## config.mk

```make
export PLATFORM = ihp-sg13g2
export DESIGN_NAME = uart_tx_framer_flat
export DESIGN_NICKNAME = d
export VERILOG_FILES = /design/src/rtl/uart_pkg.sv /design/src/rtl/uart_tx_framer_if.sv /design/src/rtl/uart_parity_calc.sv /design/src/rtl/uart_tx_framer.sv /design/src/flat_wrapper.sv
export SDC_FILE = /design/constraint.sdc
export NUM_CORES = 1
export LEC_CHECK = 0
export BUFFER_PORTS_ARGS = -buffer_cell sg13g2_buf_1
export CAP_MARGIN = 25
export CORE_ASPECT_RATIO = 2
export CORE_MARGIN = 17
export CORE_UTILIZATION = 31
export CTS_CLUSTER_SIZE = 5
export DETAILED_ROUTE_END_ITERATION = 8
export SYNTH_ARGS = -nofsm -noshare
export SYNTH_HDL_FRONTEND = slang
export SYNTH_HIERARCHICAL = 1
export SYNTH_SLANG_ARGS = --single-unit
```

## constraint.sdc

```tcl
create_clock -name clk -period 1.62 [get_ports clk]
set_input_delay 0.324 -clock clk [delete_from_list [all_inputs] [get_ports clk]]
set_output_delay 0.324 -clock clk [all_outputs]
set_load 0.005 [all_outputs]
```

## src/rtl/uart_pkg.sv

```systemverilog
// uart_pkg: shared UART state encoding, parity modes and data-length clamp
package uart_pkg;
   typedef enum logic [2:0] {IDLE, ARMED, START, DATA, PARITY, STOP} tx_state_e;
   localparam logic PAR_EVEN = 1'b0;
   localparam logic PAR_ODD  = 1'b1;
   // Zero or oversize lengths fall back to the full data width
   function automatic int unsigned clamp_len(input int unsigned len, input int unsigned max_len);
      return (len == 0 || len > max_len) ? max_len : len;
   endfunction
endpackage

```

## src/rtl/uart_tx_framer_if.sv

```systemverilog
// uart_tx_framer_if: valid/ready word handshake into the TX framer
interface uart_tx_framer_if #(parameter int DATA_WIDTH = 8);
   logic [DATA_WIDTH-1:0] in_data;
   logic                  in_valid;
   logic                  in_ready;
   modport master(output in_data, in_valid, input in_ready);
   modport slave(input in_data, in_valid, output in_ready);
endinterface

```

## src/rtl/uart_parity_calc.sv

```systemverilog
// uart_parity_calc: parity over the low len_i bits of a word, even or odd
module uart_parity_calc import uart_pkg::*; #(
   parameter int DATA_WIDTH = 8,
   parameter int LEN_W      = $clog2(DATA_WIDTH + 1)
) (
   input  logic [DATA_WIDTH-1:0] data_i,
   input  logic [LEN_W-1:0]      len_i,
   input  logic                  odd_i,
   output logic                  par_o
);
   logic [DATA_WIDTH-1:0] mask;
   for (genvar i = 0; i < DATA_WIDTH; i++) begin : g_mask
      assign mask[i] = LEN_W'(i) < len_i;
   end
   assign par_o = (odd_i == PAR_ODD) ^ (^(data_i & mask));
endmodule

```

## src/rtl/uart_tx_framer.sv

```systemverilog
// uart_tx_framer: tick-paced UART frame serialiser with start, data, parity and stop bits
module uart_tx_framer import uart_pkg::*; #(
   parameter int DATA_WIDTH = 8,
   parameter int LEN_W      = $clog2(DATA_WIDTH + 1)
) (
   input  logic             clk,
   input  logic             rst,
   input  logic             tick,
   uart_tx_framer_if.slave  in_if,
   input  logic [LEN_W-1:0] cfg_len,
   input  logic             cfg_par_en,
   input  logic             cfg_par_odd,
   input  logic             cfg_two_stop,
   input  logic             cfg_msb_first,
   output logic             tx,
   output logic             busy,
   output logic             frame_done
);
   tx_state_e             state_q, state_d;
   logic [DATA_WIDTH-1:0] data_q, shifted;
   logic [LEN_W-1:0]      len_q, idx_q, idx_d, len_c, sel;
   logic                  par_en_q, par_bit_q, two_stop_q, msb_q;
   logic                  stop_q, stop_d, tx_q, tx_d, done_q, done_d;
   logic                  par_c, xfer, last_stop, last_bit;

   assign len_c     = LEN_W'(clamp_len(32'(cfg_len), DATA_WIDTH));
   assign last_stop = !two_stop_q || stop_q;
   assign last_bit  = idx_q == len_q - LEN_W'(1);
   assign in_if.in_ready = state_q == IDLE || (state_q == STOP && last_stop && tick);
   assign xfer      = in_if.in_valid && in_if.in_ready;
   assign busy       = state_q != IDLE;
   assign tx         = tx_q;
   assign frame_done = done_q;

   uart_parity_calc #(.DATA_WIDTH(DATA_WIDTH), .LEN_W(LEN_W)) u_par (
      .data_i(in_if.in_data),
      .len_i (len_c),
      .odd_i (cfg_par_odd),
      .par_o (par_c)
   );

   always_ff @(posedge clk or negedge rst) begin
      if (!rst) begin
         state_q <= IDLE;
         idx_q   <= '0;
         stop_q  <= 1'b0;
      end else begin
         state_q <= state_d;
         idx_q   <= idx_d;
         stop_q  <= stop_d;
      end
   end

   always_comb begin
      case (state_q)
         IDLE:    state_d = xfer ? ARMED : IDLE;
         ARMED:   state_d = tick ? START : ARMED;
         START:   state_d = tick ? DATA : START;
         DATA:    state_d = !(tick && last_bit) ? DATA : par_en_q ? PARITY : STOP;
         PARITY:  state_d = tick ? STOP : PARITY;
         STOP:    state_d = !(tick && last_stop) ? STOP : xfer ? START : IDLE;
         default: state_d = IDLE;
      endcase
      idx_d  = (state_q == DATA && !(tick && last_bit)) ? idx_q + LEN_W'(tick) : '0;
      stop_d = (state_q == STOP && !(tick && last_stop)) ? (stop_q | tick) : 1'b0;
   end

   // The line value is derived from the next state so tx changes on the tick edge itself
   always_comb begin
      sel     = msb_q ? len_q - LEN_W'(1) - idx_d : idx_d;
      shifted = data_q >> sel;
      tx_d    = state_d == START  ? 1'b0 :
                state_d == DATA   ? shifted[0] :
                state_d == PARITY ? par_bit_q : 1'b1;
      done_d  = state_q == STOP && tick && last_stop;
   end

   always_ff @(posedge clk or negedge rst) begin
      if (!rst) begin
         tx_q       <= 1'b1;
         done_q     <= 1'b0;
         data_q     <= '0;
         len_q      <= LEN_W'(DATA_WIDTH);
         par_en_q   <= 1'b0;
         par_bit_q  <= 1'b0;
         two_stop_q <= 1'b0;
         msb_q      <= 1'b0;
      end else begin
         tx_q   <= tx_d;
         done_q <= done_d;
         if (xfer) begin
            data_q     <= in_if.in_data;
            len_q      <= len_c;
            par_en_q   <= cfg_par_en;
            par_bit_q  <= par_c;
            two_stop_q <= cfg_two_stop;
            msb_q      <= cfg_msb_first;
         end
      end
   end
endmodule
```

## src/flat_wrapper.sv

```systemverilog
// flat-port wrapper written by rule: the top's interface ports become plain ports
module uart_tx_framer_flat import uart_pkg::*;
#(
   parameter int DATA_WIDTH = 8,
   parameter int LEN_W      = $clog2(DATA_WIDTH + 1)
)
  (clk, rst, tick, cfg_len, cfg_par_en, cfg_par_odd, cfg_two_stop, cfg_msb_first, tx, busy, frame_done, in_if_in_data, in_if_in_valid, in_if_in_ready);
  uart_tx_framer_if #(.DATA_WIDTH(DATA_WIDTH)) in_if_i ();
  input  logic clk;
  input  logic rst;
  input  logic tick;
  input  logic [LEN_W-1:0] cfg_len;
  input  logic cfg_par_en;
  input  logic cfg_par_odd;
  input  logic cfg_two_stop;
  input  logic cfg_msb_first;
  output logic tx;
  output logic busy;
  output logic frame_done;
  input wire logic [$bits(in_if_i.in_data)-1:0] in_if_in_data;
  input wire logic [$bits(in_if_i.in_valid)-1:0] in_if_in_valid;
  output wire logic [$bits(in_if_i.in_ready)-1:0] in_if_in_ready;
  assign in_if_i.in_data = in_if_in_data;
  assign in_if_i.in_valid = in_if_in_valid;
  assign in_if_in_ready = in_if_i.in_ready;
  uart_tx_framer #(.DATA_WIDTH(DATA_WIDTH), .LEN_W(LEN_W)) u_core (.clk(clk), .rst(rst), .tick(tick), .in_if(in_if_i), .cfg_len(cfg_len), .cfg_par_en(cfg_par_en), .cfg_par_odd(cfg_par_odd), .cfg_two_stop(cfg_two_stop), .cfg_msb_first(cfg_msb_first), .tx(tx), .busy(busy), .frame_done(frame_done));
endmodule
```

==> key figures, run 1 <==
Status
  – Outcome: complete, but fails checks
  – Failing checks: setup timing

Floorplan
  – Core Box Area: 10500 um2
  – Well Taps: 0
  – # rows: 38
  – Initial Utilization: 32.1%
  – Die Height: 182 um
  – Die Footprint: 19600 um2
  – # IOs: 24
  – Die W: 108 um

Critical path
  – Setup CP Type: flip-flop to flip-flop
  – Req. time, crit path: 1650 ps
  – R2r setup slk: -20 ps
  – Crit-path slowest cell: dfrbpq_2
  – Critical-path maximum fanout: 6
  – Worst Setup Start Kind: flip-flop
  – Worst r2r path cells: 9
  – Worst r2r src: u_core/len_q[0]$_DFFE_PN0P_
  – R2R Path End: u_core/tx$_DFF_PN1_
  – Cells along the critical path: or3_1, a221oi_1, nor3_2, o21ai_1, mux2_1, xnor2_1, mux2_1, a221oi_1, nand2b_1
  – Slowest cell delay on critical path: 200 ps
  – Crit. End Element: flip-flop
  – Worst EP arrival: 1670 ps

Synthesis
  – Mean Syn Cell Area: 15.4 um2
  – Mapped Area: 3380 um2
  – Synth Instances: 219
  – Syn_nets: 239
  – Yosys reg bits: 26
  – Primary FF master, synth: dfrbpq_1
  – YS warnings: 5
  – Netlist cell types: 33
  – Seq/Total Area, Yosys: 37.7%

Finish
  – Antenna diodes: 0
  – # fillers: 687
  – Share of cells above drive strength 1: 8.33%
  – Final #Nets: 308
  – Area added between synthesis and finish: 18.0%

Hold path
  – Hold crit path type: flip-flop to flip-flop
  – Worst Hold Launch: u_core/data_q[4]$_DFFE_PN0P_
  – Hold EP: u_core/data_q[4]$_DFFE_PN0P_
  – Hold Path Depth: 1

Clock network
  – Sink Count: 26
  – CTS H-tree lvls: 2
  – CTS Buf Count: 5
  – # hold bufs at CTS: 0
  – CTS tree: done
  – Clock Tree Root: buf_8
  – Clock latency on the worst-skew pair: 150 ps
  – Clock slew at reported path FFs: 30 ps
  – Worst-case clock buffer depth: 2

STA
  – Max-fanout violation count: 0
  – Final worst slack: -20.0 ps
  – Clk_skew: 2.58 ps
  – Rel. slew slack: 91.3%
  – RSZ-0062 raised after global routing: yes
  – Final TNS setup: -20.0 ps
  – Endpoints failing hold: 0
  – Hold_ws: 313 ps
  – Fin. max-slew vios: 0
  – Fin crit period: 1640 ps
  – Worst Tran Pin Value: 219 ps
  – Finish-stage setup viols: 1
  – Final Cycle Share: 101%
  – Fmax: 610 MHz

Run
  – Max Cap Viol: 0

Routing
  – First-pass DRT Iterations: 4
  – WL Metal2: 3.98 mm
  – DR vias: 1708
  – DR WL Metal3: 1.89 mm
  – Highest routed layer: Metal5
  – Via density: 5.93
  – WL final: 6.41 mm
  – 1st-iter DRT viols: 131
  – Post-detailed-route count of antenna-violating nets: 0
  – Residual DRC: 0
  – DR WL/cell: 22.3 um
  – WL Metal4: 540 um

Power
  – Peak supply drop: 0.00723 V
  – P per Cell Area: 756 nW/um2
  – Pleak: 0.427 uW

GRT
  – Initial antenna violation count: 0
  – Total gr overflow: 0
  – Overall Global Routing Usage: 4.80%
  – Largest net degree at the start of global routing: 9
  – Vias in the first global route: 1626
  – First-pass GRT wire length: 10.1 mm

Placed design
  – Final Wtd Congestion: 0.473
  – Port-buffer cells: 23
  – DP HPWL: 5.39 mm
  – DP Worst Slack: -95.9 ps
[sequential cells by signal, indices dropped and copies added (netlist names)]
| signal | count |
|---|---|
| u_core/data_q | 8 |
| u_core/idx_q | 4 |
| u_core/len_q | 4 |
| u_core/state_q | 3 |
| u_core/frame_done | 1 |
| u_core/msb_q | 1 |
| u_core/par_bit_q | 1 |
| u_core/par_en_q | 1 |
| u_core/stop_q | 1 |
| u_core/two_stop_q | 1 |
| u_core/tx | 1 |
[Yosys cell counts, types with 2 or more instances]
master,count,area (um2)
and3_1,5,63.5
a22oi_1,3,32.5
nand3b_1,5,63.5
buf_2,2,18.1
nand3_1,7,63.5
xor2_1,5,72.6
nand2_1,15,109
inv_1,14,76.2
dfrbpq_1,26,1270
or2_1,9,81.6
a221oi_1,6,87.1
nand4_1,2,21.8
a21oi_1,12,109
and2_1,2,18.1
buf_1,6,43.5
a21oi_2,2,29.0
nor3_1,7,63.5
or3_1,2,25.4
o21ai_1,14,127
a21o_1,4,50.8
nor2_1,12,87.1
nand2b_1,8,72.6
xnor2_1,13,189
and4_1,3,43.5
mux2_1,21,381
nor2b_1,7,63.5
[cell usage in the layout (no fill, tap or decap), drive strengths merged]
master	n
xor2	5
nor3	7
nand3	7
inv	17
mux2	21
nor2b	8
and4	3
o21ai	14
nand3b	5
or3	3
nor4	1
a22oi	3
a21oi	14
nand2	16
a21o	4
a221oi	6
nor2	12
and3	5
nand4	2
and2	2
xnor2	13
or2	10
dfrbpq	26
buf	76
nand2b	8
[layer usage]
layer | vias up | track usage (%)
Metal5 | - | 0
Metal2 | 713 | 14.6
Metal3 | 73 | 4.85
Metal4 | 2 | 0.723
Metal1 | 920 | -
[final cells by class]
cell class / instances / area (um2) / share of cell area [%]
Timing Repair Buffer: 71 / 557 / 14.0
Sequential cell: 26 / 1280 / 32.0
Inverter: 15 / 87.1 / 2.18
Clock buffer: 5 / 118 / 2.96
Multi-Input combinational cell: 169 / 1940 / 48.6
Clock inverter: 2 / 10.9 / 0.273
[worst max-delay path by stage]
stage                                      from             endpoint  slack, ps
floorplan           u_core/len_q[1]$_DFFE_PN0P_  u_core/tx$_DFF_PN1_         30
global placement                           tick  u_core/tx$_DFF_PN1_        -80
detailed placement                         tick  u_core/tx$_DFF_PN1_       -100
CTS                 u_core/len_q[0]$_DFFE_PN0P_  u_core/tx$_DFF_PN1_        -10
global route        u_core/len_q[1]$_DFFE_PN0P_  u_core/tx$_DFF_PN1_       -160
finish              u_core/len_q[0]$_DFFE_PN0P_  u_core/tx$_DFF_PN1_        -20
[repair_timing]
item                                    4_1_cts  5_1_grt
endpoints found under the setup margin        1        1
pin swaps                                     6        0
hold endpoints to repair                      0        0
setup buffers                                 3        0
resized for setup                             2        2
[report_power, final]
part / total [uW] / switching, uW / internal [uW]
Clock: 383 / 151 / 231
Combinational: 1350 / 674 / 679
Sequential: 1280 / 102 / 1180
[kinds of logic after synthesis]
family	Yosys count	share of synthesized area, %
compound gates	41	12.9
xor+xnor	18	7.73
buf+inv	24	5.74
flops	26	37.7
mux	21	11.3
simple gates	89	24.7
[critical path, delay by kind of cell (launching register included)]
| family | cells | cell delay, ps |
|---|---|---|
| XOR/XNOR | 1 | 150 |
| multiplexers | 2 | 400 |
| flip-flops | 1 | 200 |
| AND/OR/NAND/NOR | 3 | 310 |
| AO/OA/AOI/OAI | 3 | 470 |
[per-stage QoR]
stage | instances | power, uW | util, % | cell area, um2
global placement | 278 | 2600 | 36.1 | 3810
global route | 288 | 3240 | 37.8 | 3990
floorplan | 219 | 2250 | - | 3380
CTS | 288 | 3020 | 37.7 | 3980
detailed placement | 278 | 2610 | 36.1 | 3810
finish | 288 | 3020 | 37.8 | 3990
Note: power is estimated with default switching activity, not from simulation.
==> inputs of run 2 (changes only) <==
--- a/config.mk
+++ b/config.mk
@@ -12,6 +12,7 @@
 export CORE_UTILIZATION = 31
 export CTS_CLUSTER_SIZE = 5
 export DETAILED_ROUTE_END_ITERATION = 8
+export SETUP_SLACK_MARGIN = 0.05
 export SYNTH_ARGS = -nofsm -noshare
 export SYNTH_HDL_FRONTEND = slang
 export SYNTH_HIERARCHICAL = 1
==> key figures, run 2 (synthesis results as in run 1) <==
Clock network
  – Clock latency on the worst-skew pair: 140 ps (about the same)
  – CTS H-tree lvls: 2 (unchanged)
  – Clock slew at reported path FFs: 30 ps (about the same)
  – CTS Buf Count: 5 (unchanged)
  – Worst-case clock buffer depth: 2 (unchanged)
  – Sink Count: 26 (unchanged)
  – CTS tree: done
  – Clock Tree Root: buf_8

Routing
  – Via density: 6.01 (+1.3%)
  – WL Metal4: 613 um (+14%)
  – 1st-iter DRT viols: 142 (+8.4%)
  – WL final: 6.59 mm (+2.9%)
  – DR vias: 1730 (+1.3%)
  – WL Metal2: 3.99 mm (+0.30%)
  – DR WL Metal3: 1.99 mm (+5.5%)
  – Post-detailed-route count of antenna-violating nets: 0 (unchanged)
  – First-pass DRT Iterations: 4 (unchanged)
  – DR WL/cell: 22.9 um (+2.9%)
  – Residual DRC: 0 (unchanged)

STA
  – Hold_ws: 313 ps (+0.445 ps)
  – RSZ-0062 raised after global routing: yes
  – Final Cycle Share: 101% (-0.31 points)
  – Finish-stage setup viols: 1 (unchanged)
  – Fin. max-slew vios: 0 (unchanged)
  – Final worst slack: -15.0 ps (+5.00 ps)
  – Rel. slew slack: 91.5% (+0.22 points)
  – Fin crit period: 1630 ps (-5.00 ps)
  – Endpoints failing hold: 0 (unchanged)
  – Final TNS setup: -15.0 ps (+5.00 ps)
  – Worst Tran Pin Value: 214 ps (-5.45 ps)
  – Max-fanout violation count: 0 (unchanged)
  – Fmax: 612 MHz (+0.31%)
  – Clk_skew: 2.01 ps (-0.572 ps)

Finish
  – Biggest register: u_core/data_q
  – Share of cells above drive strength 1: 10.4% (+2.1 points)
  – Non-Filler Instances: 288 (unchanged)
  – Final #Nets: 308 (unchanged)
  – Commonest cells after routing, fill and taps aside: 60 x buf_1, 22 x dfrbpq_1, 21 x mux2_1
  – Largest registers: u_core/data_q x8, u_core/idx_q x4, u_core/len_q x4
  – Area added between synthesis and finish: 18.1% (about the same)
  – Max reg flops: 8 (unchanged)
  – Antenna diodes: 0 (unchanged)
  – Commonest non-fill, non-tap cell in the layout: buf_1
  – Final instance area: 3990 um2 (about the same)

GRT
  – Initial antenna violation count: 0 (unchanged)
  – Vias in the first global route: 1685 (+3.6%)
  – Largest net degree at the start of global routing: 9 (unchanged)
  – Total gr overflow: 0 (unchanged)
  – First-pass GRT wire length: 10.5 mm (+3.8%)
  – Overall Global Routing Usage: 4.97% (+0.17 points)

Floorplan
  – Die Footprint: 19600 um2 (unchanged)
  – Core Box Area: 10500 um2 (unchanged)
  – # IOs: 24 (unchanged)
  – Initial Utilization: 32.1% (unchanged)
  – Well Taps: 0 (unchanged)
  – Die Height: 182 um (unchanged)
  – # rows: 38 (unchanged)
  – Die W: 108 um (unchanged)

Power
  – Sequential share of power: 42.5% (about the same)
  – Clock power share: 12.6% (about the same)
  – Peak supply drop: 0.00617 V (-15%)
  – Comb pwr share: 44.9% (about the same)
  – P per Cell Area: 760 nW/um2 (+0.49%)
  – Internal Dissipation: 2100 uW (+0.40%)
  – Switch Pwr: 937 uW (+0.99%)
  – Total power: 3040 uW (+0.58%)
  – Switching Share: 30.9% (+0.13 points)
  – Pleak: 0.426 uW (-0.32%)

Critical path
  – Crit. End Element: flip-flop
  – Critical-path maximum fanout: 5 (-1)
  – Req. time, crit path: 1650 ps (about the same)
  – Worst EP arrival: 1660 ps (about the same)
  – Worst Setup Start Kind: flip-flop
  – R2r setup slk: -10 ps (about the same)
  – Setup CP Type: flip-flop to flip-flop

Status
  – Outcome: complete, but fails checks
  – Failing checks: setup timing

Placed design
  – Placement-stage cell area: 3800 um2 (-0.33%)
  – Port-buffer cells: 23 (unchanged)
  – Final Wtd Congestion: 0.463 (-2.2%)
  – Inst Count DP: 277 (-0.36%)
  – DP HPWL: 5.43 mm (+0.64%)

Hold path
  – Hold crit path type: flip-flop to flip-flop

Run
  – Max Cap Viol: 0 (unchanged)
## run 2: worst paths after layout
check | from | end | cells past startpoint
max | u_core/len_q[3]$_DFFE_PN1P_ | u_core/tx$_DFF_PN1_ | 11
min | u_core/data_q[6]$_DFFE_PN0P_ | u_core/data_q[6]$_DFFE_PN0P_ | 1
max reg2reg | u_core/len_q[3]$_DFFE_PN1P_ | u_core/tx$_DFF_PN1_ | 11
min reg2reg | u_core/data_q[6]$_DFFE_PN0P_ | u_core/data_q[6]$_DFFE_PN0P_ | 1
max in group asynchronous | rst | u_core/par_bit_q$_DFFE_PN0P_ | 2
min in group asynchronous | rst | u_core/data_q[6]$_DFFE_PN0P_ | 1
## run 2: per-layer routing
| layer | vias up | share of wire (%) | global-route usage (%) |
|---|---|---|---|
| Metal5 | - | 0 | 0 |
| Metal4 | 0 | 9.3 | 0.583 |
| Metal3 | 61 | 30 | 5.00 |
| Metal2 | 755 | 61 | 15.3 |
| Metal1 | 914 | - | - |
## run 2: final cells by class
type | count | area [um2]
Clock buffer | 5 | 118
Clock inverter | 2 | 10.9
Fill cell | 688 | 6560
Inverter | 15 | 87.1
Multi-Input combinational cell | 169 | 1940
Sequential cell | 26 | 1280
Timing Repair Buffer | 71 | 561
## run 2: power by group through the flow
stage	Combinational, uW	Clock (uW)	Sequential [uW]
2_1_floorplan	994	0	1260
3_3_place_gp	1300	0	1290
5_1_grt	1520	413	1310
3_5_place_dp	1310	0	1300
4_1_cts	1350	395	1290
6_report	1360	382	1290
## run 2: stage by stage
step,utilization (%),worst slack (ps)
floorplan,-,40.9
global placement,36.0,-61.0
detailed placement,36.0,-115
CTS,37.7,8.90
global route,37.9,-136
finish,37.9,-15.0
## run 2: critical path, cell delays in order (launching register included)
cell,delay (ps)
dfrbpq_2,200
xnor2_1,150
and3_1,120
or3_2,240
a21oi_2,90
nand2_2,100
inv_4,30
and4_1,150
nor2_1,40
a221oi_1,180
a221oi_1,120
nand2b_1,90
## run 2: what timing repair did
action / CTS / global route
hold buffers: 0 / 0
endpoints found under the setup margin: 1 / 2
pin swaps: 12 / 12
setup buffers: 3 / 1
resized for setup: 6 / 4
endpoints found under the hold margin: 0 / 0
==> inputs of run 3 (changes only) <==
--- a/config.mk
+++ b/config.mk
@@ -9,7 +9,8 @@
 export CAP_MARGIN = 25
 export CORE_ASPECT_RATIO = 2
 export CORE_MARGIN = 17
-export CORE_UTILIZATION = 31
+export CORE_UTILIZATION = 39
+export CTS_CLUSTER_DIAMETER = 150
 export CTS_CLUSTER_SIZE = 5
 export DETAILED_ROUTE_END_ITERATION = 8
 export SETUP_SLACK_MARGIN = 0.05
==> key figures, run 3 (synthesis results as in run 1) <==
Routing
  – Residual DRC: 0 (unchanged)
  – Via density: 6.00 (-0.12%)
  – First-pass DRT Iterations: 4 (unchanged)
  – Post-detailed-route count of antenna-violating nets: 0 (unchanged)
  – 1st-iter DRT viols: 105 (-26%)
  – DR vias: 1746 (+0.92%)
  – WL final: 6.41 mm (-2.8%)
  – DR WL/cell: 22.0 um (-3.8%)

Clock network
  – # hold bufs at CTS: 0 (unchanged)
  – Clock latency on the worst-skew pair: 190 ps (+50 ps)
  – CTS H-tree lvls: 2 (unchanged)
  – Clock slew at reported path FFs: 50 ps (+20 ps)
  – CTS Buf Count: 5 (unchanged)
  – Worst-case clock buffer depth: 2 (unchanged)
  – Sink Count: 26 (unchanged)
  – Clock Tree Root: buf_4
  – CTS tree: done

GRT
  – Initial antenna violation count: 0 (unchanged)
  – Vias in the first global route: 1630 (-3.3%)
  – Total gr overflow: 0 (unchanged)
  – First-pass GRT wire length: 10.3 mm (-2.1%)
  – Overall Global Routing Usage: 5.70% (+0.72 points)
  – Largest net degree at the start of global routing: 9 (unchanged)

Placed design
  – Port-buffer cells: 23 (unchanged)
  – Final Wtd Congestion: 0.507 (+9.6%)
  – DP Worst Slack: -128 ps (-12.3 ps)
  – Inst Count DP: 281 (+1.4%)
  – DP HPWL: 5.45 mm (+0.42%)

Critical path
  – Setup CP Type: flip-flop to flip-flop
  – Crit. End Element: flip-flop
  – Critical-path maximum fanout: 5 (unchanged)
  – Req. time, crit path: 1700 ps (+50 ps)
  – Worst EP arrival: 1780 ps (+120 ps)
  – Worst Setup Start Kind: flip-flop

STA
  – Final worst slack: -85.5 ps (-70.5 ps)
  – Hold_ws: 315 ps (+2.19 ps)
  – Max-fanout violation count: 0 (unchanged)
  – Final Cycle Share: 105% (+4.4 points)
  – Rel. slew slack: 90.4% (-1.1 points)
  – Fin crit period: 1710 ps (+70.5 ps)
  – Fin. max-slew vios: 0 (unchanged)
  – RSZ-0062 raised after global routing: yes
  – Clk_skew: 5.09 ps (+3.08 ps)
  – Endpoints failing hold: 0 (unchanged)
  – Worst Tran Pin Value: 241 ps (+27.1 ps)
  – Finish-stage setup viols: 1 (unchanged)
  – Fmax: 586 MHz (-4.1%)

Power
  – P per Cell Area: 739 nW/um2 (-2.7%)
  – Peak supply drop: 0.00536 V (-13%)
  – Comb pwr share: 47.0% (+2.1 points)
  – Switching Share: 31.7% (+0.79 points)
  – Clock power share: 9.1% (-3.5 points)
  – Switch Pwr: 923 uW (-1.5%)
  – Pleak: 0.292 uW (-31%)
  – Sequential share of power: 43.9% (+1.4 points)
  – Internal Dissipation: 1990 uW (-5.0%)

Floorplan
  – Die Footprint: 16500 um2 (-16%)
  – Initial Utilization: 40.3% (+8.3 points)
  – Die Height: 166 um (-8.8%)
  – Well Taps: 0 (unchanged)
  – # rows: 34 (-11%)
  – Core Box Area: 8390 um2 (-20%)
  – # IOs: 24 (unchanged)
  – Die W: 99.8 um (-7.4%)

Status
  – Failing checks: setup timing
  – Outcome: complete, but fails checks

Finish
  – Commonest cells after routing, fill and taps aside: 68 x buf_1, 24 x dfrbpq_1, 21 x mux2_1
  – Biggest register: u_core/data_q
  – Max reg flops: 8 (unchanged)
  – Largest registers: u_core/data_q x8, u_core/idx_q x4, u_core/len_q x4
  – Share of cells above drive strength 1: 7.22% (-3.2 points)
  – Non-Filler Instances: 291 (+1.0%)
  – Commonest non-fill, non-tap cell in the layout: buf_1
  – # fillers: 530 (-23%)
  – Area added between synthesis and finish: 16.6%
  – Final #Nets: 310 (+0.65%)
  – Antenna diodes: 0 (unchanged)

Hold path
  – Hold crit path type: input pin to flip-flop

Run
  – Max Cap Viol: 0 (unchanged)
==> run 3: changes by cell type in the layout (fill, tap and decap cells not counted) <==
cell / delta
buf_1: +8
buf_2: -5
buf_4: +5
buf_8: -5
dfrbpq_1: +2
dfrbpq_2: -2
nor2b_1: +1
nor2b_2: -1
nor4_1: +1
nor4_2: -1
==> run 3: power groups by stage <==
| stage | sequential, uW | combinational (uW) | clock (uW) |
|---|---|---|---|
| after floorplan | 1260 | 994 | 0 |
| after detailed placement | 1290 | 1350 | 0 |
| after global placement | 1290 | 1340 | 0 |
| final | 1280 | 1370 | 265 |
| after global routing | 1300 | 1530 | 302 |
| after CTS | 1280 | 1350 | 276 |
==> run 3: cell type report <==
type	count	area, um2	share of cell area (%)
sequential	26	1280	32.4
clock inverter	2	10.9	0.276
multi-input combinational	169	1920	48.7
clock buffer	6	79.8	2.02
timing repair buffer	73	566	14.4
inverter	15	87.1	2.21
==> run 3: critical path: stages, from the launching register on <==
cell and delay, ps:
dfrbpq_2 210, or3_1 150, a221oi_1 180, nor3_1 130, o21ai_1 140, mux2_1 200, xnor2_1 160, mux2_1 200
a221oi_1 140, nand2b_1 90
==> run 3: timing repair <==
item                                    CTS  global route
setup buffers                             0             2
pin swaps                                 1             7
gates resized for setup                   0             3
endpoints found under the setup margin    1             1
gates cloned                              0             0
==> run 3: path summary, 6_finish.rpt <==
path                       slack, ps                  endpoint                        start  cells past startpoint
min                              320  u_core/msb_q$_DFFE_PN0P_                cfg_msb_first                      2
max reg2reg                      -90       u_core/tx$_DFF_PN1_  u_core/len_q[1]$_DFFE_PN0P_                      9
max                              -90       u_core/tx$_DFF_PN1_  u_core/len_q[1]$_DFFE_PN0P_                      9
max in group asynchronous        910       u_core/tx$_DFF_PN1_                          rst                      2
min in group asynchronous        430  u_core/msb_q$_DFFE_PN0P_                          rst                      1
min reg2reg                      320   u_core/stop_q$_DFF_PN0_      u_core/stop_q$_DFF_PN0_                      2
==> run 3: metrics by stage <==
stage                     setup TNS, ps  area, um2  total power [uW]  utilization [%]
after global placement            -94.2       3830              2630             45.6
after floorplan                       0       3380              2250                -
after detailed placement           -128       3830              2640             45.6
after CTS                         -81.6       3920              2910             46.7
after global routing               -231       3940              3130             47.0
final                             -85.5       3940              2920             47.0
==> run 3: routing by layer <==
layer,share of wire (%),routed length [um],global-route usage [%]
Metal2,62,3990,17.4
Metal3,32,2030,6.39
Metal4,6.1,390,0
Metal5,0,0,0
